## src/rtl/cva6_lsu_pkg.sv

```systemverilog
// ---------------------------------------------------------------------------
// cva6_lsu_pkg
// Shared definitions for the CVA6 data-RAM initiator (cva6_lsu_ram_master)
// and its lane-alignment helper (cva6_lsu_align).
//   - access-size encodings carried on req_size
//   - FSM state enumeration
//   - default RAM window parameters
//   - helper that aligns a byte offset down to the access size
// ---------------------------------------------------------------------------
package cva6_lsu_pkg;

    // Access-size encodings on req_size
    localparam logic [1:0] SZ_B = 2'b00;
    localparam logic [1:0] SZ_H = 2'b01;
    localparam logic [1:0] SZ_W = 2'b10;
    localparam logic [1:0] SZ_X = 2'b11;

    // Default data-RAM window
    localparam logic [31:0] DEF_BASE_ADDR  = 32'h1000_0000;
    localparam int          DEF_SIZE_BYTES = 4096;
    localparam int          DEF_MEM_AW     = 12;

    // Request sequencing states
    typedef enum logic [1:0] {
        ST_IDLE  = 2'd0,
        ST_ISSUE = 2'd1,
        ST_RESP  = 2'd2
    } lsu_state_e;

    // Clear the low address bits that lie below the access size, so a
    // misaligned half/word is turned into the naturally aligned access
    // that contains its first byte.
    function automatic logic [1:0] align_offset(input logic [1:0] size,
                                                input logic [1:0] off);
        logic [1:0] res;
        res = off;
        if (size == SZ_H) begin
            res[0] = 1'b0;
        end else if (size == SZ_W) begin
            res = 2'b00;
        end
        return res;
    endfunction

endpackage

```

## src/rtl/cva6_lsu_align.sv

```systemverilog
// ---------------------------------------------------------------------------
// cva6_lsu_align
// Purely combinational byte-lane logic for the data-RAM initiator.
// Store side: builds byte enables and replicates right-aligned store data
// onto every lane so the RAM picks the correct bytes via the enables.
// Load side: shifts the addressed lane of the RAM word down to bit 0 and
// sign- or zero-extends it according to the access size.
// Ports
//   st_size   in  2   store/request access size
//   st_off    in  2   byte offset inside the word (already aligned)
//   st_data   in  32  right-aligned store data
//   st_be     out 4   byte enables
//   st_lanes  out 32  lane-replicated write data
//   ld_size   in  2   latched load size
//   ld_off    in  2   latched byte offset
//   ld_unsigned in 1  zero-extend (1) or sign-extend (0)
//   ld_raw    in  32  raw RAM read word
//   ld_data   out 32  extracted and extended load result
// ---------------------------------------------------------------------------
module cva6_lsu_align
    import cva6_lsu_pkg::*;
(
    input  logic [1:0]  st_size,
    input  logic [1:0]  st_off,
    input  logic [31:0] st_data,
    output logic [3:0]  st_be,
    output logic [31:0] st_lanes,
    input  logic [1:0]  ld_size,
    input  logic [1:0]  ld_off,
    input  logic        ld_unsigned,
    input  logic [31:0] ld_raw,
    output logic [31:0] ld_data
);

    logic [31:0] shifted;

    // Store lanes: the illegal size never reaches the RAM, so it simply
    // produces no enables.
    always_comb begin
        st_be    = 4'b0000;
        st_lanes = st_data;
        case (st_size)
            SZ_B: begin
                st_be    = 4'b0001 << st_off;
                st_lanes = {4{st_data[7:0]}};
            end
            SZ_H: begin
                st_be    = 4'b0011 << st_off;
                st_lanes = {2{st_data[15:0]}};
            end
            SZ_W: begin
                st_be    = 4'b1111;
                st_lanes = st_data;
            end
            default: begin
                st_be    = 4'b0000;
                st_lanes = st_data;
            end
        endcase
    end

    // Load extract: word loads are returned as-is regardless of ld_unsigned.
    always_comb begin
        shifted = ld_raw >> {ld_off, 3'b000};
        ld_data = ld_raw;
        case (ld_size)
            SZ_B: ld_data = ld_unsigned ? {24'h00_0000, shifted[7:0]}
                                        : {{24{shifted[7]}}, shifted[7:0]};
            SZ_H: ld_data = ld_unsigned ? {16'h0000, shifted[15:0]}
                                        : {{16{shifted[15]}}, shifted[15:0]};
            default: ld_data = ld_raw;
        endcase
    end

endmodule

```

## src/rtl/cva6_lsu_ram_master.sv

```systemverilog
// ---------------------------------------------------------------------------
// cva6_lsu_ram_master
// Initiator side of the CVA6 data-RAM port. Takes one load/store at a time
// from the core, checks window range, size and (optionally) alignment,
// issues a single-cycle access to a synchronous RAM and returns either a
// sign/zero-extended load result or a store acknowledge.
//
// Build option: define CVA6_LSU_MISALIGN_EXC_EN to report misaligned
// half/word accesses as errors. Without it, such accesses are silently
// aligned down and performed.
//
// Ports
//   clk, rst                       clock, synchronous active-high reset
//   req_valid/req_ready            core request handshake
//   req_we, req_addr, req_size,
//   req_unsigned, req_wdata        request payload
//   resp_valid/resp_ready          core response handshake
//   resp_rdata, resp_err           response payload
//   mem_req, mem_we, mem_be,
//   mem_addr, mem_wdata            RAM command (registered)
//   mem_rdata                      RAM read data, one cycle after mem_req
// ---------------------------------------------------------------------------
module cva6_lsu_ram_master
    import cva6_lsu_pkg::*;
#(
    parameter logic [31:0] BASE_ADDR  = DEF_BASE_ADDR,
    parameter int          SIZE_BYTES = DEF_SIZE_BYTES,
    parameter int          MEM_AW     = DEF_MEM_AW
) (
    input  logic              clk,
    input  logic              rst,
    input  logic              req_valid,
    output logic              req_ready,
    input  logic              req_we,
    input  logic [31:0]       req_addr,
    input  logic [1:0]        req_size,
    input  logic              req_unsigned,
    input  logic [31:0]       req_wdata,
    output logic              resp_valid,
    input  logic              resp_ready,
    output logic [31:0]       resp_rdata,
    output logic              resp_err,
    output logic              mem_req,
    output logic              mem_we,
    output logic [3:0]        mem_be,
    output logic [MEM_AW-1:0] mem_addr,
    output logic [31:0]       mem_wdata,
    input  logic [31:0]       mem_rdata
);

    localparam int OFF_W = $clog2(SIZE_BYTES);

    lsu_state_e        state;
    lsu_state_e        next_state;

    logic [31:0]       offset;
    logic              in_range;
    logic              size_bad;
    logic              req_err;
    logic              accept;
    logic [1:0]        eff_off;
    logic [MEM_AW-1:0] word_addr;

    logic              lat_we;
    logic [1:0]        lat_size;
    logic              lat_unsigned;
    logic [1:0]        lat_off;
    logic              lat_err;

    logic [3:0]        st_be;
    logic [31:0]       st_lanes;
    logic [31:0]       ld_data;

    logic [31:0]       rdata_hold;
    logic              hold_valid;

    // Request decode: window check uses the unsigned byte offset from the
    // base, and the address below the base is caught explicitly so a
    // wrapped subtraction can never look in range.
    assign offset    = req_addr - BASE_ADDR;
    assign in_range  = (req_addr >= BASE_ADDR) && (offset < 32'(SIZE_BYTES));
    assign size_bad  = (req_size == SZ_X);
    assign word_addr = MEM_AW'(offset[OFF_W-1:2]);
    assign accept    = (state == ST_IDLE) && req_ready && req_valid;

`ifdef CVA6_LSU_MISALIGN_EXC_EN
    logic misaligned;
    assign misaligned = ((req_size == SZ_H) && req_addr[0]) ||
                        ((req_size == SZ_W) && (req_addr[1:0] != 2'b00));
    assign req_err    = !in_range || size_bad || misaligned;
    assign eff_off    = req_addr[1:0];
`else
    assign req_err    = !in_range || size_bad;
    assign eff_off    = align_offset(req_size, req_addr[1:0]);
`endif

    cva6_lsu_align u_align (
        .st_size     (req_size),
        .st_off      (eff_off),
        .st_data     (req_wdata),
        .st_be       (st_be),
        .st_lanes    (st_lanes),
        .ld_size     (lat_size),
        .ld_off      (lat_off),
        .ld_unsigned (lat_unsigned),
        .ld_raw      (mem_rdata),
        .ld_data     (ld_data)
    );

    // State register
    always_ff @(posedge clk) begin
        if (rst) begin
            state <= ST_IDLE;
        end else begin
            state <= next_state;
        end
    end

    // Next-state: errors skip the RAM and go straight to the response
    always_comb begin
        next_state = state;
        case (state)
            ST_IDLE: begin
                if (accept) begin
                    next_state = req_err ? ST_RESP : ST_ISSUE;
                end
            end
            ST_ISSUE: next_state = ST_RESP;
            ST_RESP: begin
                if (resp_ready) begin
                    next_state = ST_IDLE;
                end
            end
            default: next_state = ST_IDLE;
        endcase
    end

    // Registered handshake, RAM command and latched request fields
    always_ff @(posedge clk) begin
        if (rst) begin
            req_ready    <= 1'b0;
            resp_valid   <= 1'b0;
            resp_err     <= 1'b0;
            mem_req      <= 1'b0;
            mem_we       <= 1'b0;
            mem_be       <= 4'b0000;
            mem_addr     <= '0;
            mem_wdata    <= 32'h0000_0000;
            lat_we       <= 1'b0;
            lat_size     <= SZ_B;
            lat_unsigned <= 1'b0;
            lat_off      <= 2'b00;
            lat_err      <= 1'b0;
            rdata_hold   <= 32'h0000_0000;
            hold_valid   <= 1'b0;
        end else begin
            req_ready  <= (next_state == ST_IDLE);
            resp_valid <= (next_state == ST_RESP);
            resp_err   <= (next_state == ST_RESP) && (accept ? req_err : lat_err);
            hold_valid <= (state == ST_RESP) && (next_state == ST_RESP);

            case (state)
                ST_IDLE: begin
                    if (accept) begin
                        lat_we       <= req_we;
                        lat_size     <= req_size;
                        lat_unsigned <= req_unsigned;
                        lat_off      <= eff_off;
                        lat_err      <= req_err;
                        if (!req_err) begin
                            mem_req   <= 1'b1;
                            mem_we    <= req_we;
                            mem_be    <= st_be;
                            mem_addr  <= word_addr;
                            mem_wdata <= st_lanes;
                        end
                    end
                end
                ST_ISSUE: begin
                    mem_req <= 1'b0;
                    mem_we  <= 1'b0;
                    mem_be  <= 4'b0000;
                end
                ST_RESP: begin
                    if (!hold_valid) begin
                        rdata_hold <= ld_data;
                    end
                end
                default: begin
                    mem_req <= 1'b0;
                end
            endcase
        end
    end

    // RAM data only exists during the first response cycle, so that cycle
    // passes the extracted value straight through while it is captured;
    // later cycles of a stalled response replay the captured copy.
    assign resp_rdata = (resp_valid && !lat_we && !lat_err)
                        ? (hold_valid ? rdata_hold : ld_data)
                        : 32'h0000_0000;

endmodule

```

## config.mk

```make
export PLATFORM = asap7
export DESIGN_NAME = cva6_lsu_ram_master
export DESIGN_NICKNAME = d
export VERILOG_FILES = /design/src/rtl/cva6_lsu_pkg.sv /design/src/rtl/cva6_lsu_align.sv /design/src/rtl/cva6_lsu_ram_master.sv
export SDC_FILE = /design/constraint.sdc
export NUM_CORES = 1
export LEC_CHECK = 0
export ABC_AREA = 1
export BUFFER_PORTS_ARGS = -buffer_cell BUFx2_ASAP7_75t_R
export CAP_MARGIN = 20
export CORE_MARGIN = 1
export CORE_UTILIZATION = 55
export CORNER = BC
export CTS_CLUSTER_SIZE = 12
export DETAILED_ROUTE_END_ITERATION = 16
export PLACE_DENSITY_LB_ADDON = 0.08
export SLEW_MARGIN = 5
export SYNTH_ARGS = -nofsm -noshare
export SYNTH_HDL_FRONTEND = slang
export SYNTH_SLANG_ARGS = --single-unit
```

## constraint.sdc

```tcl
# times in ps, capacitances in fF
create_clock -name clk -period 270 [get_ports clk]
set_clock_uncertainty 20 [all_clocks]
set_input_delay 13.5 -clock clk [delete_from_list [all_inputs] [get_ports clk]]
set_output_delay 13.5 -clock clk [all_outputs]
set_load 0.5 [all_outputs]
```

## asap7_excerpts/config.mk

```make
# From asap7/config.mk (excerpt)
# A value set with ?= is a default, which the design's own settings replace.
export DONT_USE_CELLS          = *x1p*_ASAP7* *xp*_ASAP7*
export DONT_USE_CELLS          += SDF* ICG*
export MIN_ROUTING_LAYER       ?= M2
export MIN_CLK_ROUTING_LAYER   ?= M4
export MAX_ROUTING_LAYER       ?= M7
```

## asap7_excerpts/tech.lef

```lef
# From asap7/lef/asap7_tech_1x_201209.lef (excerpt)
LAYER M2
  TYPE ROUTING ;
  DIRECTION HORIZONTAL ;
  WIDTH 0.018 ;
  PITCH 0.045 0.036 ;
END M2
LAYER M3
  TYPE ROUTING ;
  DIRECTION VERTICAL ;
  PITCH 0.036 ;
  WIDTH 0.018 ;
END M3
LAYER M4
  TYPE ROUTING ;
  DIRECTION HORIZONTAL ;
  PITCH 0.048 ;
  WIDTH 0.024 ;
END M4
LAYER M5
  TYPE ROUTING ;
  DIRECTION VERTICAL ;
  PITCH 0.048 ;
  WIDTH 0.024 ;
END M5
LAYER M6
  TYPE ROUTING ;
  DIRECTION HORIZONTAL ;
  PITCH 0.064 ;
  WIDTH 0.032 ;
END M6
LAYER M7
  TYPE ROUTING ;
  DIRECTION VERTICAL ;
  PITCH 0.064 ;
  WIDTH 0.032 ;
  TYPE ROUTING ;
  DIRECTION VERTICAL ;
END M7
# From asap7/lef/asap7sc7p5t_28_R_1x_220121a.lef (excerpt)
SITE asap7sc7p5t
  CLASS CORE ;
  SIZE 0.054 BY 0.270 ;
END asap7sc7p5t
```

## asap7_excerpts/setRC.tcl

```tcl
# From asap7/setRC.tcl (excerpt)
# kohm/um and fF/um, for estimates until the routed wires are extracted.
set_layer_rc -layer M2 -resistance 4.62311E-02 -capacitance 1.84542E-01
set_layer_rc -layer M3 -resistance 3.63251E-02 -capacitance 1.53955E-01
set_layer_rc -layer M4 -resistance 2.03083E-02 -capacitance 1.89434E-01
set_layer_rc -layer M5 -resistance 1.93005E-02 -capacitance 1.71593E-01
set_layer_rc -layer M6 -resistance 1.18619E-02 -capacitance 1.76146E-01
set_layer_rc -layer M7 -resistance 1.25311E-02 -capacitance 1.47030E-01
set_wire_rc -signal -resistance 3.23151E-02 -capacitance 1.73323E-01
set_wire_rc -clock -resistance 5.13971E-02 -capacitance 1.44549E-01
```

## asap7_excerpts/cells.lib

```liberty
/* Excerpt of the cell library that the flow read, with its values unchanged. Cells: for some kinds
   of gate, the type with the most instances after synthesis of the first run. Some cells of the
   worst setup path after synthesis of the first run are included. Delay tables are given for some
   arcs of that path. The other tables are samples, cut to their first index points. All files have
   the units and conditions of the first. Other cells, attributes and tables are omitted. */
/* asap7/lib/NLDM/asap7sc7p5t_AO_RVT_FF_nldm_211120.lib.gz */
library (asap7sc7p5t_AO_RVT_FF_nldm_211120) {
  delay_model : table_lookup;
  capacitive_load_unit (1,ff);
  leakage_power_unit : "1pW";
  time_unit : "1ps";
  voltage_unit : "1V";
  nom_temperature : 0;
  nom_voltage : 0.77;
  operating_conditions (PVT_0P77V_0C) {
    process : 1;
    temperature : 0;
    voltage : 0.77;
  }
  lu_table_template (delay_template_7x7_x1) {
    variable_1 : input_net_transition;
    variable_2 : total_output_net_capacitance;
  }
  cell (AOI21x1_ASAP7_75t_R) {
    area : 0.11664;
    pin (Y) {
      direction : output;
      function : "(!A1 * !B) + (!A2 * !B)";
      timing () {
        related_pin : "A2";
        timing_sense : negative_unate;
        timing_type : combinational;
        cell_rise (delay_template_7x7_x1) {
          index_1 ("5, 10, 20, 40, 80, 160, 320");
          index_2 ("0.36, 0.72, 1.44, 2.88, 5.76, 11.52, 23.04");
          values ( \
            "6.61904, 7.57595, 9.43794, 13.1391, 20.4504, 35.0378, 64.2007", \
            "7.76555, 8.77546, 10.6628, 14.3608, 21.6687, 36.3202, 65.4578", \
            "9.39493, 10.5845, 12.7651, 16.7629, 24.143, 38.7732, 67.8957", \
            "11.7534, 13.1869, 15.8286, 20.4805, 28.7235, 43.594, 72.5818", \
            "15.2158, 17.0023, 20.3459, 26.1667, 36.0269, 52.7429, 82.5106", \
            "20.6427, 22.9044, 27.1395, 34.3163, 46.5634, 66.3428, 100.886", \
            "29.273, 32.1719, 37.6842, 47.0505, 62.379, 87.3435, 128.041" \
          );
        }
      }
    }
    pin (A1) {
      direction : input;
      capacitance : 1.23979;
      rise_capacitance : 1.22328;
      fall_capacitance : 1.23979;
    }
    pin (A2) {
      direction : input;
      capacitance : 1.08977;
      rise_capacitance : 1.08884;
      fall_capacitance : 1.08977;
    }
    pin (B) {
      direction : input;
      capacitance : 1.24162;
      rise_capacitance : 1.24162;
      fall_capacitance : 1.23913;
    }
  }
}
/* asap7/lib/NLDM/asap7sc7p5t_INVBUF_RVT_FF_nldm_220122.lib.gz */
library (asap7sc7p5t_INVBUF_RVT_FF_nldm_211120) {
  lu_table_template (delay_template_7x7_x1) {
    variable_1 : input_net_transition;
    variable_2 : total_output_net_capacitance;
  }
  cell (BUFx6f_ASAP7_75t_R) {
    area : 0.1458;
    pin (Y) {
      direction : output;
      function : "A";
      timing () {
        related_pin : "A";
        timing_sense : positive_unate;
        timing_type : combinational;
        cell_rise (delay_template_7x7_x1) {
          index_1 ("5, 10, 20, 40, 80, 160, 320");
          index_2 ("2.88, 5.76, 11.52, 23.04, 46.08, 92.16, 184.32");
          values ( \
            "11.1796, 12.8783, 15.8158, 21.211, 31.6714, 52.4367, 93.878", \
            "12.7552, 14.4453, 17.3573, 22.7503, 33.1754, 54.0266, 95.4381", \
            "15.2904, 17.0001, 19.9247, 25.3504, 35.7968, 56.5456, 97.9057", \
            "18.7636, 20.5212, 23.5191, 28.9429, 39.4394, 60.216, 101.649", \
            "23.2679, 25.1298, 28.2278, 33.6601, 44.03, 64.9119, 106.453", \
            "28.7549, 30.8306, 34.1025, 39.6278, 50.11, 70.8639, 112.367", \
            "34.8474, 37.2272, 40.9109, 46.8083, 57.3144, 77.7961, 119.399" \
          );
        }
      }
    }
    pin (A) {
      direction : input;
      capacitance : 1.33316;
      rise_capacitance : 1.33316;
      fall_capacitance : 1.32962;
    }
  }
  cell (INVx1_ASAP7_75t_R) {
    area : 0.04374;
    leakage_power () {
      value : 32.6162;
    }
    pin (Y) {
      direction : output;
      function : "!A";
    }
    pin (A) {
      direction : input;
      capacitance : 0.683716;
      rise_capacitance : 0.683678;
      fall_capacitance : 0.683716;
    }
  }
}
/* asap7/lib/NLDM/asap7sc7p5t_SIMPLE_RVT_FF_nldm_211120.lib.gz */
library (asap7sc7p5t_SIMPLE_RVT_FF_nldm_250407) {
  lu_table_template (delay_template_7x7) {
    variable_1 : input_net_transition;
    variable_2 : total_output_net_capacitance;
  }
  power_lut_template (power_template_7x7) {
    variable_1 : input_transition_time;
    variable_2 : total_output_net_capacitance;
  }
  cell (NAND2x1_ASAP7_75t_R) {
    area : 0.08748;
    cell_leakage_power : 73.0228;
    leakage_power () {
      value : 73.0228;
    }
    pin (Y) {
      direction : output;
      function : "(!A) + (!B)";
      timing () {
        related_pin : "A";
        timing_sense : negative_unate;
        timing_type : combinational;
        cell_rise (delay_template_7x7) {
          index_1 ("5, 10, 20, 40, 80, 160, 320");
          index_2 ("0.72, 1.44, 2.88, 5.76, 11.52, 23.04, 46.08");
          values ( \
            "7.75494, 9.7572, 13.6493, 21.2951, 36.4812, 66.7706, 127.311", \
            "9.39398, 11.4082, 15.3268, 23.0008, 38.2052, 68.507, 129.047", \
            "12.2943, 14.6909, 18.764, 26.4519, 41.6977, 72.0438, 132.584", \
            "16.4925, 19.5726, 24.8797, 33.49, 48.736, 79.0879, 139.679", \
            "22.6271, 26.6672, 33.6571, 44.9163, 62.784, 93.2773, 153.858", \
            "31.9254, 37.2873, 46.4897, 61.2265, 84.8613, 121.191, 182.38", \
            "47.13, 54.009, 65.6682, 85.2453, 116.418, 164.373, 238.201" \
          );
        }
      }
      internal_power () {
        related_pin : "B";
        rise_power (power_template_7x7) {
          index_1 ("5, 10");
          index_2 ("0.72, 1.44");
          values ( \
            "0.258992, 0.283162", \
            "0.236216, 0.257186" \
          );
        }
      }
    }
    pin (A) {
      direction : input;
      capacitance : 1.07898;
      rise_capacitance : 1.07898;
      fall_capacitance : 1.04531;
    }
    pin (B) {
      direction : input;
      capacitance : 1.08055;
      rise_capacitance : 1.07894;
      fall_capacitance : 1.08055;
    }
  }
  cell (NOR2x1_ASAP7_75t_R) {
    area : 0.08748;
    cell_leakage_power : 45.8729;
    leakage_power () {
      value : 45.8729;
    }
    pin (Y) {
      direction : output;
      function : "(!A * !B)";
      internal_power () {
        related_pin : "B";
        rise_power (power_template_7x7) {
          index_1 ("5, 10");
          index_2 ("0.72, 1.44");
          values ( \
            "0.582777, 0.596245", \
            "0.567803, 0.578972" \
          );
        }
      }
    }
    pin (A) {
      direction : input;
      capacitance : 1.08944;
      rise_capacitance : 1.05275;
      fall_capacitance : 1.08944;
    }
    pin (B) {
      direction : input;
      capacitance : 1.10419;
      rise_capacitance : 1.10419;
      fall_capacitance : 1.10223;
    }
  }
}
```

# Word-level counts from Yosys, hierarchy flattened
# Cells that the tools add are included.
classes:
  n_lt_le_gt_ge: 2
  shifts: 3
  reduce_logical: 20
  n_addsub: 1
  bitwise: 2
  muxes: 24
  n_eq_ne: 9
ops:
  columns: ["operator", "n"]
  rows:
  - ["$mux W32", 4]
  - ["$pmux W32 S2", 2]
  - ["$ge A32 B29 Y1 const B", 1]
  - ["$lt A32 B13 Y1 const B", 1]
  - ["$shr A32 B5 Y16", 1]
  - ["$sub A32 B29 Y32 const B", 1]
  - ["$pmux W4 S3", 1]
  - ["$reduce_and A3 Y1", 3]
  - ["$eq A2 B2 Y1 const B", 4]
  - ["$logic_not A2 Y1", 4]
  - ["$mux W2", 4]
  - ["$mux W4", 2]
  - ["$pmux W4 S2", 1]
  - ["$logic_and A1 B1 Y1", 7]
  - ["$mux W1", 7]
  - ["$eq A2 B1 Y1 const B", 3]
  - ["$pmux W2 S3", 1]
  - ["$ne A2 B2 Y1 const B", 2]
  - ["$pmux W1 S2", 2]
  - ["$shl A1 B2 Y4 const A", 1]
  - ["$shl A2 B2 Y4 const A", 1]
  - ["$logic_not A1 Y1", 3]
  - ["$not A1 Y1", 2]
  - ["$reduce_and A2 Y1", 1]
  - ["other kinds (2)", 2]
totals:
  ff_bits: 93
  wordCells: 77
  in_bits: 104

# Depth between registers and ports, before layout
# Gate-level depths: netlist of the first run.
logic_depth:
  depth_word: 10
  mapped_depth: 10
  mapped_depth_nobuf: 8

# Modules after synthesis
# A second synthesis of the first run with hierarchy kept.
unflattened:
  hier_cells: 781
  hier_area_um2: 88.807
modules_own_cells:
  columns: ["module", "instances", "cells_each", "area_per_inst_um2", "seq_area_each_um2"]
  rows:
  - ["cva6_lsu_ram_master", 1, 542, 64.691, 26.827]
  - ["cva6_lsu_align", 1, 239, 24.115, 0.000]

# Least setup slack after synthesis of the first run
# OpenSTA, ideal clock, no wires.
synth_timing:
  path_kind: "reg2reg"
  start: "register lat_off[1]"
  end: "register rdata_hold[21]"
  setup_slack_ps: 62.3
  n_path_buf: 2
  path_stages_with_launch: 11
  setup_time_ps: 14.7
  arrival_ps: 173.1
  period_less_slack_ps: 207.7
  path_cell_list: "DFFHQNx1 -> BUFx6f -> INVx3 -> NAND2x1 -> NAND2x1 -> NOR2x1 -> OAI21x1 -> NAND2x2 -> BUFx12f -> OAI21x1 -> AOI21x1"
synth_via:
  elab_chain_len: 4
  elab_cells_between_ends: 5
synth_rtl:
  columns: ["item", "line_no", "source"]
  rows:
  - ["from (decl)", "cva6_lsu_ram_master.sv:67", "logic [1:0] lat_off;"]
  - ["from (signal assigned)", "cva6_lsu_ram_master.sv:168", "lat_off <= eff_off;"]
  - ["$shr A32 B5 Y16 *", "cva6_lsu_align.sv:64", "shifted = ld_raw >> {ld_off, 3'b000};"]
  - ["$mux W32, on equally long branches", "cva6_lsu_align.sv:69, cva6_lsu_align.sv:67", null]
  - ["$pmux W32 S2 *", "cva6_lsu_align.sv:66", "case (ld_size)"]
  - ["$mux W32 *", "cva6_lsu_ram_master.sv:185", "if (!hold_valid) begin"]
  - ["to (signal assigned)", "cva6_lsu_ram_master.sv:186", "rdata_hold <= ld_data;"]
  - ["to (decl)", "cva6_lsu_ram_master.sv:74", "logic [31:0] rdata_hold;"]
# Every way passes the cells marked *; elsewhere a longest branch is shown, timed or not.
# A chain may end at the register's enable or synchronous reset.

# Worst setup path in the final report of the first run
layout_timing:
  start: "register lat_off[1]"
  end: "output resp_rdata[29]"
layout_via:
  elab_chain_len: 5
  elab_cells_between_ends: 6
layout_rtl:
  columns: ["item", "line_no", "source"]
  rows:
  - ["$shr A32 B5 Y16 *", "cva6_lsu_align.sv:64", null]
  - ["$mux W32, on equally long branches", "cva6_lsu_align.sv:69, cva6_lsu_align.sv:67", null]
  - ["$pmux W32 S2 *", "cva6_lsu_align.sv:66", null]
  - ["$mux W32 *", null, null]
  - ["$mux W32 *", "cva6_lsu_ram_master.sv:200", "? (hold_valid ? rdata_hold : ld_data)"]
  - ["to (decl)", "cva6_lsu_ram_master.sv:41", "output logic [31:0] resp_rdata,"]
# Marks and branches as above.

# The excerpt's cells in the synthesized netlist of the first run
synth_cell_usage:
  columns: ["cell_type", "n", "total_area_um2"]
  rows:
  - ["NAND2x1", 121, 10.585]
  - ["NOR2x1", 114, 9.973]
  - ["INVx1", 97, 4.243]
  - ["AOI21x1", 57, 6.648]
  - ["BUFx6f", 2, 0.292]
  - ["other types (23)", 406, 59.691]
  - ["all cells", 797, 91.431]

# Cell delays on the worst setup path before layout of the first run
# OpenSTA, ideal clock, no wires.
synth_launch:
  path_kind: "reg2reg"
  launch_clk_at_ps: 0.0
synth_arcs:
  columns: ["cell_type", "arc", "edge_in_out", "in_slew_ps", "output_load_fF", "arc_delay_ps"]
  rows:
  - ["DFFHQNx1", "CLK -> QN", "rise -> rise", 0.0, 1.33, 35.1]
  - ["BUFx6f", "A -> Y", "rise -> rise", 16.7, 12.27, 19.4]
  - ["INVx3", "A -> Y", "rise -> fall", 15.8, 4.89, 9.6]
  - ["NAND2x1", "A -> Y", "fall -> rise", 11.8, 1.08, 11.0]
  - ["NAND2x1", "B -> Y", "rise -> fall", 12.7, 2.18, 10.2]
  - ["NOR2x1", "B -> Y", "fall -> rise", 13.9, 1.69, 11.1]
  - ["OAI21x1", "A2 -> Y", "rise -> fall", 16.8, 3.36, 13.8]
  - ["NAND2x2", "A -> Y", "fall -> rise", 20.3, 9.07, 23.3]
  - ["BUFx12f", "A -> Y", "rise -> rise", 33.8, 10.78, 19.8]
  - ["OAI21x1", "A2 -> Y", "rise -> fall", 10.7, 2.19, 10.3]
  - ["AOI21x1", "A2 -> Y", "fall -> rise", 16.3, 0.62, 9.6]
synth_path_end:
  arrival_ps: 173.1
  required_ps: 235.3
  setup_slack_ps: 62.3

==> out/qor.txt, run 1 <==
Synth Instances: 797
Critical Path Source: lat_off[1]$_SDFFE_PP0P_
CTS buffer count: 9
Ports: 189
RSZ-0062 raised after global routing: yes
status: finished, violations left
Clock Pin Slew Worst Setup and Hold Paths: 23 ps
via/cell ratio: 6.43
DRT Wirelength: 2.54 mm
Synth async-reset ratio: 0%
Die X: 14.9 um
IO buf count: 186
Seq cells post-synth: 92
DR WL/cell: 1.89 um
Final Cycle Share: 103%
post-synthesis simple-gate area fraction: 30.9%
leakage power: 86.9 nW
Worst slew margin: 66.6%
Initial Util: 56.1%
clk root buf: BUFx4
DR pass1 iterations: 4
Crit. End Element: output pin
Die Ht: 14.9 um
Avg Inst Size Synth: 0.115 sq um
first-pass GRT wire length: 3.83 mm
initial DRC count: 157
GRT overflow: 0
cell area after layout: 130 sq um
Final GP Congestion: 0.594
Synth Cell Area: 91.4 sq um
yosys warns: 1
DRT antenna net count: 0
Seq/Total Area, Yosys: 29.3%
CTS tree: built
Finish-stage setup viols: 15
fin crit period: 277 ps
post-synthesis compound-gate area fraction: 29.8%
dpl ws: 21.7 ps
Max Clk Rate: 3610 MHz
crit path launch type: flip-flop
required time worst endpoint: 237 ps
share of layout cells above drive strength 1: 48.9%
M2 WL: 796 um
largest net degree at the start of global routing: 44
hold path start: mem_rdata[11]
Setup CP Type: flip-flop to output pin
final design utilization: 80.0%
via count of the routed design: 8624
Final WS setup: -6.94 ps
final hold violations: 0
M3 wire len: 1.36 mm
Hold Path Class: input pin to flip-flop
largest family of logic cells by synthesized area: simple AND/OR/NAND/NOR gates
area grow syn2layout: 42.6%
number of global-route vias before repair: 8260
final routed DRC violation total: 0
Max Cap Viol: 0
top cells by area, synth: DFFHQNx1 29%, NAND2x1 12%, NOR2x1 11%
post-synth top area share: 29.3%
Adder-Cell Fraction of Synth Area: 0%
Crit path arrival time: 243 ps
maximum VDD drop: 0.00564 V
Die Area: 222 sq um
CP Max Fanout: 5
cell taking the most area after synthesis: DFFHQNx1
Placed Area: 106 sq um
core area: 163 sq um
Clock Latency Late Sink: 50 ps
# diodes: 0
Synth cell types: 28
row cnt: 47
Crit Reg-Reg Startpoint: state[0]$_SDFF_PP0_
PD cells: 11400 nW/um^2
# fillers: 768
WL M4: 281 um
top_reg_cell synth: DFFHQNx1
Detail Placement HPWL: 1.62 mm
GRT Total Usage: 13.1%
H-tree depth: 3
failing checks: setup timing
clk buf depth: 2
Tightest Pin Transition: 107 ps
CTS sink count: 92
Nets: 1348
xor and xnor area share after synthesis: 0%
Max Transition Viols Final: 0
where the power goes:
part	internal, mW	switching, mW	total, mW
combinational	0.229	0.236	0.465
sequential	0.534	0.0139	0.548
clock	0.280	0.195	0.475
total	1.04	0.445	1.49
critical path, cell delays in order, from the launching register on:
cell	delay (ps)
DFFHQNx2	51
BUFx3	18
NAND2x2	8
NAND2x2	14
NOR2x2	11
OAI21x1	17
NAND2x2	13
BUFx6f	18
OAI21x1	13
NOR2x1	10
BUFx3	17
synth_stat cells, types with 2 or more instances:
cell	number
NAND2x1	121
NOR2x1	114
INVx1	97
DFFHQNx1	92
AO21x1	77
OAI21x1	60
AOI21x1	57
OA21x2	41
BUFx2	40
NAND2x2	24
AND3x1	14
AND2x2	12
OA211x2	10
AOI211x1	7
BUFx3	7
NOR2x2	5
INVx3	3
BUFx12f	2
BUFx6f	2
NAND3x2	2
NOR3x1	2
OAI22x1	2
metrics by stage:
step / instances / power [mW] / hold slack [ps] / setup TNS (ps)
after CTS: 1288 / 1.44 / -19.5 / -126
after detailed placement: 1048 / 0.908 / 10.9 / 0
after floorplan: 798 / 0.834 / -2.87 / 0
final: 1342 / 1.49 / 1.02 / -41.1
after global routing: 1342 / 1.52 / 0.165 / -242
after global placement: 1048 / 0.903 / 10.4 / 0
cell usage in the layout (no fill, tap or decap):
cell / instances
NAND3x1: 1
AND4x2: 1
AND3x1: 14
INVx4: 2
NOR2x2: 6
BUFx24: 3
AOI21x1: 57
BUFx6f: 15
OA21x2: 41
NAND2x2: 27
OAI22x1: 2
AO21x1: 77
DFFHQNx2: 3
INVx1: 96
BUFx2: 417
BUFx3: 51
OA211x2: 10
DFFHQNx1: 89
TIELOx1: 2
NAND2x1: 118
INVx3: 3
INVx6: 3
NAND3x2: 2
BUFx4f: 2
BUFx4: 9
INVx2: 1
AOI211x1: 7
NOR3x1: 2
BUFx12: 2
AND2x2: 12
NOR2x1: 113
OAI21x1: 60
registers in the layout, summed over array words and instances (netlist names):
register and flops:
mem_addr 10, lat_we 1, lat_size 2, req_ready 1
lat_off 2, state 2, lat_unsigned 1, mem_we 1
mem_req 1, hold_valid 1, lat_err 1, mem_wdata 32
resp_err 1, rdata_hold 32, mem_be 4
per-layer routing:
metal | track usage [%] | vias up | share of wire (%)
M7 | 0.0255 | - | 0
M6 | 0.171 | 0 | 0
M5 | 4.40 | 0 | 4.1
M4 | 3.63 | 115 | 11
M3 | 28.3 | 619 | 54
M2 | 26.6 | 4468 | 31
M1 | - | 3422 | -
logic make-up (layout without fill, tap and decap cells):
group                  count (synthesis)  count (layout)
buffers and inverters                154             604
other                                  1               2
and+or+nand+nor                      296             296
DFF                                   92              92
AOI/OAI and AO/OA                    254             254
timing repair:
action,in CTS,in global routing
endpoints found under the hold margin,92,23
pin swaps,2,18
cloned,0,2
setup endpoints to repair,31,29
setup buffers,10,13
hold buffers,215,40
gates resized for setup,12,31
path summary, 6_finish.rpt:
kind                            slack [ps]                         end  cells past startpoint
worst max-delay path                    -7              resp_rdata[29]                     10
worst min-delay path                     1  rdata_hold[3]$_SDFFE_PP0P_                      6
worst max register to register          16  mem_wdata[17]$_SDFFE_PP0P_                      7
worst min register to register          26  rdata_hold[7]$_SDFFE_PP0P_                      2
final cells by class:
type,instances,area [sq um],share of cell area (%)
Multi-Input combinational cell,550,55.7,42.7
Timing Repair Buffer,485,37.3,28.6
Sequential cell,92,26.9,20.6
Inverter,103,4.80,3.68
Tap cell,94,2.74,2.10
Clock buffer,14,2.70,2.07
Clock inverter,1,0.117,0.0894
Timing Repair inverter,1,0.0875,0.0671
Tie cell,2,0.0875,0.0671
Note: power is estimated with default switching activity, not from simulation.
==> run 2, diff against run 1 <==
--- a/config.mk
+++ b/config.mk
@@ -7,8 +7,7 @@
 export LEC_CHECK = 0
 export ABC_AREA = 1
 export BUFFER_PORTS_ARGS = -buffer_cell BUFx2_ASAP7_75t_R
-export CAP_MARGIN = 20
-export CORE_MARGIN = 1
+export CORE_MARGIN = 1.5
 export CORE_UTILIZATION = 55
 export CORNER = BC
 export CTS_CLUSTER_SIZE = 12
==> run 2 against run 1 <==
The run still ends with setup timing unresolved; die area increased by 14%; final area increased by 0.61%; clock power decreased by 19%; count of clock-buffer cells in the layout decreased by 3; routed wire length increased by 7.7%; first-iteration DRC count decreased by 11%; sequential power about the same; total power decreased by 5.0%; combinational power increased by 4%; critical endpoint is now resp_rdata[18]; largest power group unchanged.
==> out/qor.txt, run 2 (synthesized netlist as in run 1, its figures left out) <==
CTS buffer count: 9
FF-to-FF setup slack: 22 ps
initial DRC count: 140
cell area after layout: 131 sq um
Critical Path Source: lat_off[1]$_SDFFE_PP0P_
Hold Path Class: input pin to flip-flop
IO buf count: 186
DR pass1 iterations: 4
CP Capture Point: resp_rdata[18]
final design utilization: 80.4%
GRT overflow: 0
most common cell after layout, fill and taps aside: BUFx2
PD cells: 10800 nW/um^2
Worst slew margin: 62.0%
# fillers: 748
Initial Util: 56.1%
failing checks: setup timing
Crit. End Element: output pin
Crit Reg-Reg Startpoint: lat_size[1]$_SDFFE_PP0P_
H-tree depth: 3
Final WS setup: -4.74 ps
M3 wire len: 1.47 mm
fin crit period: 275 ps
clk root buf: BUFx4
largest net degree at the start of global routing: 36
register area: 26.9 sq um
dpl ws: 22.0 ps
status: finished, violations left
final routed DRC violation total: 0
WL M4: 308 um
CP Max Fanout: 5
most frequent cells in the layout: 416 x BUFx2, 120 x NAND2x1, 114 x NOR2x1
via/cell ratio: 6.51
Largest regs: mem_wdata: 32 flops, rdata_hold: 32 flops, mem_addr: 10 flops
first-pass GRT wire length: 3.87 mm
Setup CP Type: flip-flop to output pin
M2 WL: 839 um
Die X: 15.9 um
GRT Total Usage: 12.0%
DRT Wirelength: 2.74 mm
RSZ-0062 raised after global routing: yes
Die Area: 253 sq um
clk buf depth: 2
area taken by multi-input logic gates: 55.5 sq um
Die Ht: 15.9 um
Placed Area: 106 sq um
Nets: 1360
Finish-stage setup viols: 18
Crit path arrival time: 241 ps
Max Clk Rate: 3640 MHz
R2R Path End: rdata_hold[31]$_SDFFE_PP0P_
DR WL/cell: 2.02 um
final hold violations: 0
Ports: 189
maximum VDD drop: 0.00374 V
Clock Latency Late Sink: 50 ps
CTS tree: built
required time worst endpoint: 237 ps
Max Cap Viol: 0
Detail Placement HPWL: 1.74 mm
CTS sink count: 92
Setup TNS Final: -52.3 ps
row cnt: 47
Max Transition Viols Final: 0
Clock Pin Slew Worst Setup and Hold Paths: 22 ps
crit path launch type: flip-flop
DRT antenna net count: 0
Final GP Congestion: 0.596
Final Cycle Share: 102%
area grow syn2layout: 43.5%
core area: 163 sq um
Tightest Pin Transition: 122 ps
# diodes: 0
leakage power: 87.5 nW
Reg2Reg Depth: 10
via count of the routed design: 8827
share of layout cells above drive strength 1: 49.2%
number of global-route vias before repair: 8057
[run 2: changes by cell type in the layout (fill, tap and decap cells not counted), sizes merged]
cell | previous run | this run
BUF | 499 | 508
CKINVDC | 0 | 2
INV | 105 | 107
[run 2: where the power goes]
part           switching (mW)  internal, mW
Clock                   0.212         0.172
Combinational           0.241         0.241
Sequential             0.0146         0.534
[run 2: repair_timing]
action                                 CTS  global route
cloned                                   0             4
hold buffers                           217            40
setup endpoints to repair               31            29
resized for setup                       21            21
endpoints found under the hold margin   91            22
pin swaps                                5            22
setup buffers                           12            17
[run 2: metal layers]
layer / vias to the layer above / share of wire, % / GRT usage [%]
M6: 0 / 0 / 0
M4: 129 / 11 / 4.02
M1: 3447 / - / -
M2: 4563 / 31 / 23.3
M5: 0 / 4.5 / 3.29
M7: - / 0 / 0
M3: 688 / 54 / 27.0
[run 2: cell type report]
| type | instances | share of cell area, % |
|---|---|---|
| Clock buffer | 11 | 1.21 |
| Clock inverter | 5 | 0.711 |
| Inverter | 103 | 3.68 |
| Multi-Input combinational cell | 550 | 42.3 |
| Sequential cell | 92 | 20.5 |
| Tap cell | 94 | 2.09 |
| Tie cell | 2 | 0.0667 |
| Timing Repair Buffer | 497 | 29.4 |
| Timing Repair inverter | 1 | 0.0667 |
[run 2: how the worst min path moves through the flow]
| stage | from | to | slack [ps] | depth (start not counted) |
|---|---|---|---|---|
| 2_1_floorplan | req_addr[11] | mem_addr[9]$_SDFFE_PP0P_ | -3 | 2 |
| 3_3_place_gp | req_addr[11] | mem_addr[9]$_SDFFE_PP0P_ | 11 | 3 |
| 3_5_place_dp | req_addr[11] | mem_addr[9]$_SDFFE_PP0P_ | 11 | 3 |
| 4_1_cts | req_wdata[15] | mem_wdata[15]$_SDFFE_PP0P_ | -20 | 5 |
| 5_1_grt | mem_rdata[14] | rdata_hold[6]$_SDFFE_PP0P_ | 0.6 | 6 |
| 6_report | mem_rdata[8] | rdata_hold[0]$_SDFFE_PP0P_ | 1 | 6 |
[run 2: critical path: stages (launching register included)]
cell,delay [ps]
DFFHQNx2,52
BUFx3,17
NAND2x1,7
NAND2x1,12
NOR2x1,14
OAI21x1,19
NAND2x2,12
BUFx4f,19
OAI21x1,14
NOR2x1,9
BUFx3,14
[run 2: stage by stage]
stage / hold slack (ps) / total power, mW / instances
after global routing: 0.568 / 1.45 / 1355
final: 1.24 / 1.41 / 1355
after CTS: -19.6 / 1.35 / 1294
after detailed placement: 11.1 / 0.908 / 1049
after global placement: 10.5 / 0.903 / 1049
after floorplan: -2.87 / 0.834 / 798
==> run 3, diff against run 2 <==
==> constraint.sdc (replaced) <==
# times in ps, capacitances in fF
create_clock -name clk -period 340 [get_ports clk]
set_clock_uncertainty 20 [all_clocks]
set_input_delay 17 -clock clk [delete_from_list [all_inputs] [get_ports clk]]
set_output_delay 17 -clock clk [all_outputs]
set_load 5 [all_outputs]
==> run 3 against run 2 <==
The run now ends clean; die area unchanged; clock power down 27%; cell count down 4.0%; via count down 5.9%; global-route usage about the same; sequential share of layout area up 1.0 points; worst hold slack better by 0.95 ps; routed wire length down 6.5%; count of clock-buffer cells in the layout up 1; setup slack better by 16 ps; register-to-register slack better by 40 ps; critical endpoint is now resp_rdata[29]; largest cell class unchanged.
==> out/qor.txt, run 3 (synthesized netlist as in run 1, its figures left out) <==
CP Max Fanout: 16
Max Transition Viols Final: 0
Tightest Pin Transition: 170 ps
Initial Util: 56.1%
final routed DRC violation total: 0
Clock Latency Late Sink: 50 ps
Setup CP Type: flip-flop to output pin
Die Area: 253 sq um
Crit. End Element: output pin
Largest regs: mem_wdata: 32 flops, rdata_hold: 32 flops, mem_addr: 10 flops
area grow syn2layout: 36.5%
RSZ-0062 raised after global routing: no
clk root buf: BUFx4
row cnt: 47
Final GP Congestion: 0.585
Ports: 189
sw power: 0.355 mW
CTS tree: built
Setup Fix Bufs, Post-CTS: 0
Worst slew margin: 46.7%
Internal: 0.693 mW
status: finished, final reports clean
final design utilization: 76.5%
IO buf count: 186
Max Cap Viol: 0
# diodes: 0
DRT Wirelength: 2.56 mm
number of gates resized after CTS: 0
first-pass GRT wire length: 3.87 mm
clk buf depth: 2
Max Clk Rate: 3050 MHz
GRT Total Usage: 11.9%
Die X: 15.9 um
most common cell after layout, fill and taps aside: BUFx2
DR WL/cell: 1.97 um
Hold Path Class: input pin to flip-flop
CTS sink count: 92
Setup TNS Final: 0 ps
DRT antenna net count: 0
share of layout cells above drive strength 1: 46.5%
crit path launch type: flip-flop
Comb power frac: 31.9%
critical-path cell list: INVx3, NAND2x1, NAND2x1, NOR2x1, OAI21x1, NAND2x2, OAI21x1, NOR2x1, BUFx2
Die Ht: 15.9 um
PD cells: 8400 nW/um^2
final hold violations: 0
GRT overflow: 0
Tot Pwr: 1.05 mW
maximum VDD drop: 0.00292 V
Final Cycle Share: 96.6%
leakage power: 79.9 nW
post-placement cell count: 1041
Crit path arrival time: 291 ps
Finish-stage setup viols: 0
core area: 163 sq um
via/cell ratio: 6.39
CP peak stage delay: 57 ps
DR pass1 iterations: 4
Net Sw Frac: 33.8%
Critical-path top delay cell: DFFHQNx1
initial DRC count: 102
final non-filler cell total: 1301
sequential share of power: 41.6%
Detail Placement HPWL: 1.71 mm
H-tree depth: 3
Clock Pin Slew Worst Setup and Hold Paths: 22 ps
via count of the routed design: 8308
fin crit period: 328 ps
CTS buffer count: 9
largest net degree at the start of global routing: 42
number of global-route vias before repair: 8179
required time worst endpoint: 303 ps
most frequent cells in the layout: 432 x BUFx2, 121 x NAND2x1, 114 x NOR2x1
Nets: 1307
clock power share: 26.5%
==> run 3: changes by cell type in the layout (fill, tap and decap cells not counted), moves of 2 or more <==
cell	before	now
BUFx6f	12	3
BUFx2	416	432
BUFx3	64	11
BUFx12f	2	0
BUFx4	11	9
DFFHQNx2	3	0
DFFHQNx1	89	92
==> run 3: through the flow <==
stage	hold slack, ps	setup WS, ps	area (sq um)
floorplan	0.630	117	91.5
global placement	13.9	82.9	105
detailed placement	14.1	75.5	105
CTS	-15.4	18.3	122
global route	0.730	1.45	125
finish	2.19	11.7	125
==> run 3: area by class of cell <==
class | instances | area [sq um]
clock buffers | 12 | 1.55
clock inverters | 3 | 0.539
fillers | 780 | 38.3
inverters | 103 | 4.72
multi-input cells | 550 | 55.5
flip-flops and latches | 92 | 26.8
well taps | 94 | 2.74
tie cells | 2 | 0.0875
repair buffers | 445 | 32.8
==> run 3: path summary, 6_finish.rpt <==
path                          startpoint                          end  slack (ps)  cells after the start
max reg2reg          state[0]$_SDFF_PP0_   mem_wdata[31]$_SDFFE_PP0P_          63                      8
max              lat_off[1]$_SDFFE_PP0P_               resp_rdata[29]          12                      9
min                         req_unsigned    lat_unsigned$_SDFFE_PP0P_           2                      5
min reg2reg  rdata_hold[15]$_SDFFE_PP0P_  rdata_hold[15]$_SDFFE_PP0P_          26                      2
==> run 3: routing by layer <==
layer  wire length [um]  vias to the layer above  track usage [%]
M7                    0                        -                0
M5                  117                        0             3.61
M1                    -                     3340                -
M3                 1350                      592             27.0
M6                    0                        0                0
M4                  292                      121             4.56
M2                  798                     4255             22.4
==> run 3: power groups by stage <==
| stage | clock [mW] | combinational, mW | sequential [mW] |
|---|---|---|---|
| 6_report | 0.278 | 0.335 | 0.436 |
| 5_1_grt | 0.288 | 0.347 | 0.436 |
| 4_1_cts | 0.280 | 0.323 | 0.436 |
| 3_5_place_dp | 0 | 0.277 | 0.452 |
| 3_3_place_gp | 0 | 0.273 | 0.452 |
| 2_1_floorplan | 0 | 0.225 | 0.450 |
==> run 3: timing repair <==
item,4_1_cts,5_1_grt
hold buffers,212,33
endpoints found under the hold margin,90,22
endpoints found under the setup margin,0,0
==> run 3: critical path, delay by kind of cell, from the launching register on <==
| kind | cells | cell delay [ps] |
|---|---|---|
| and+or+nand+nor | 5 | 91 |
| DFF | 1 | 57 |
| AOI/OAI and AO/OA | 2 | 34 |
| buffers and inverters | 2 | 47 |
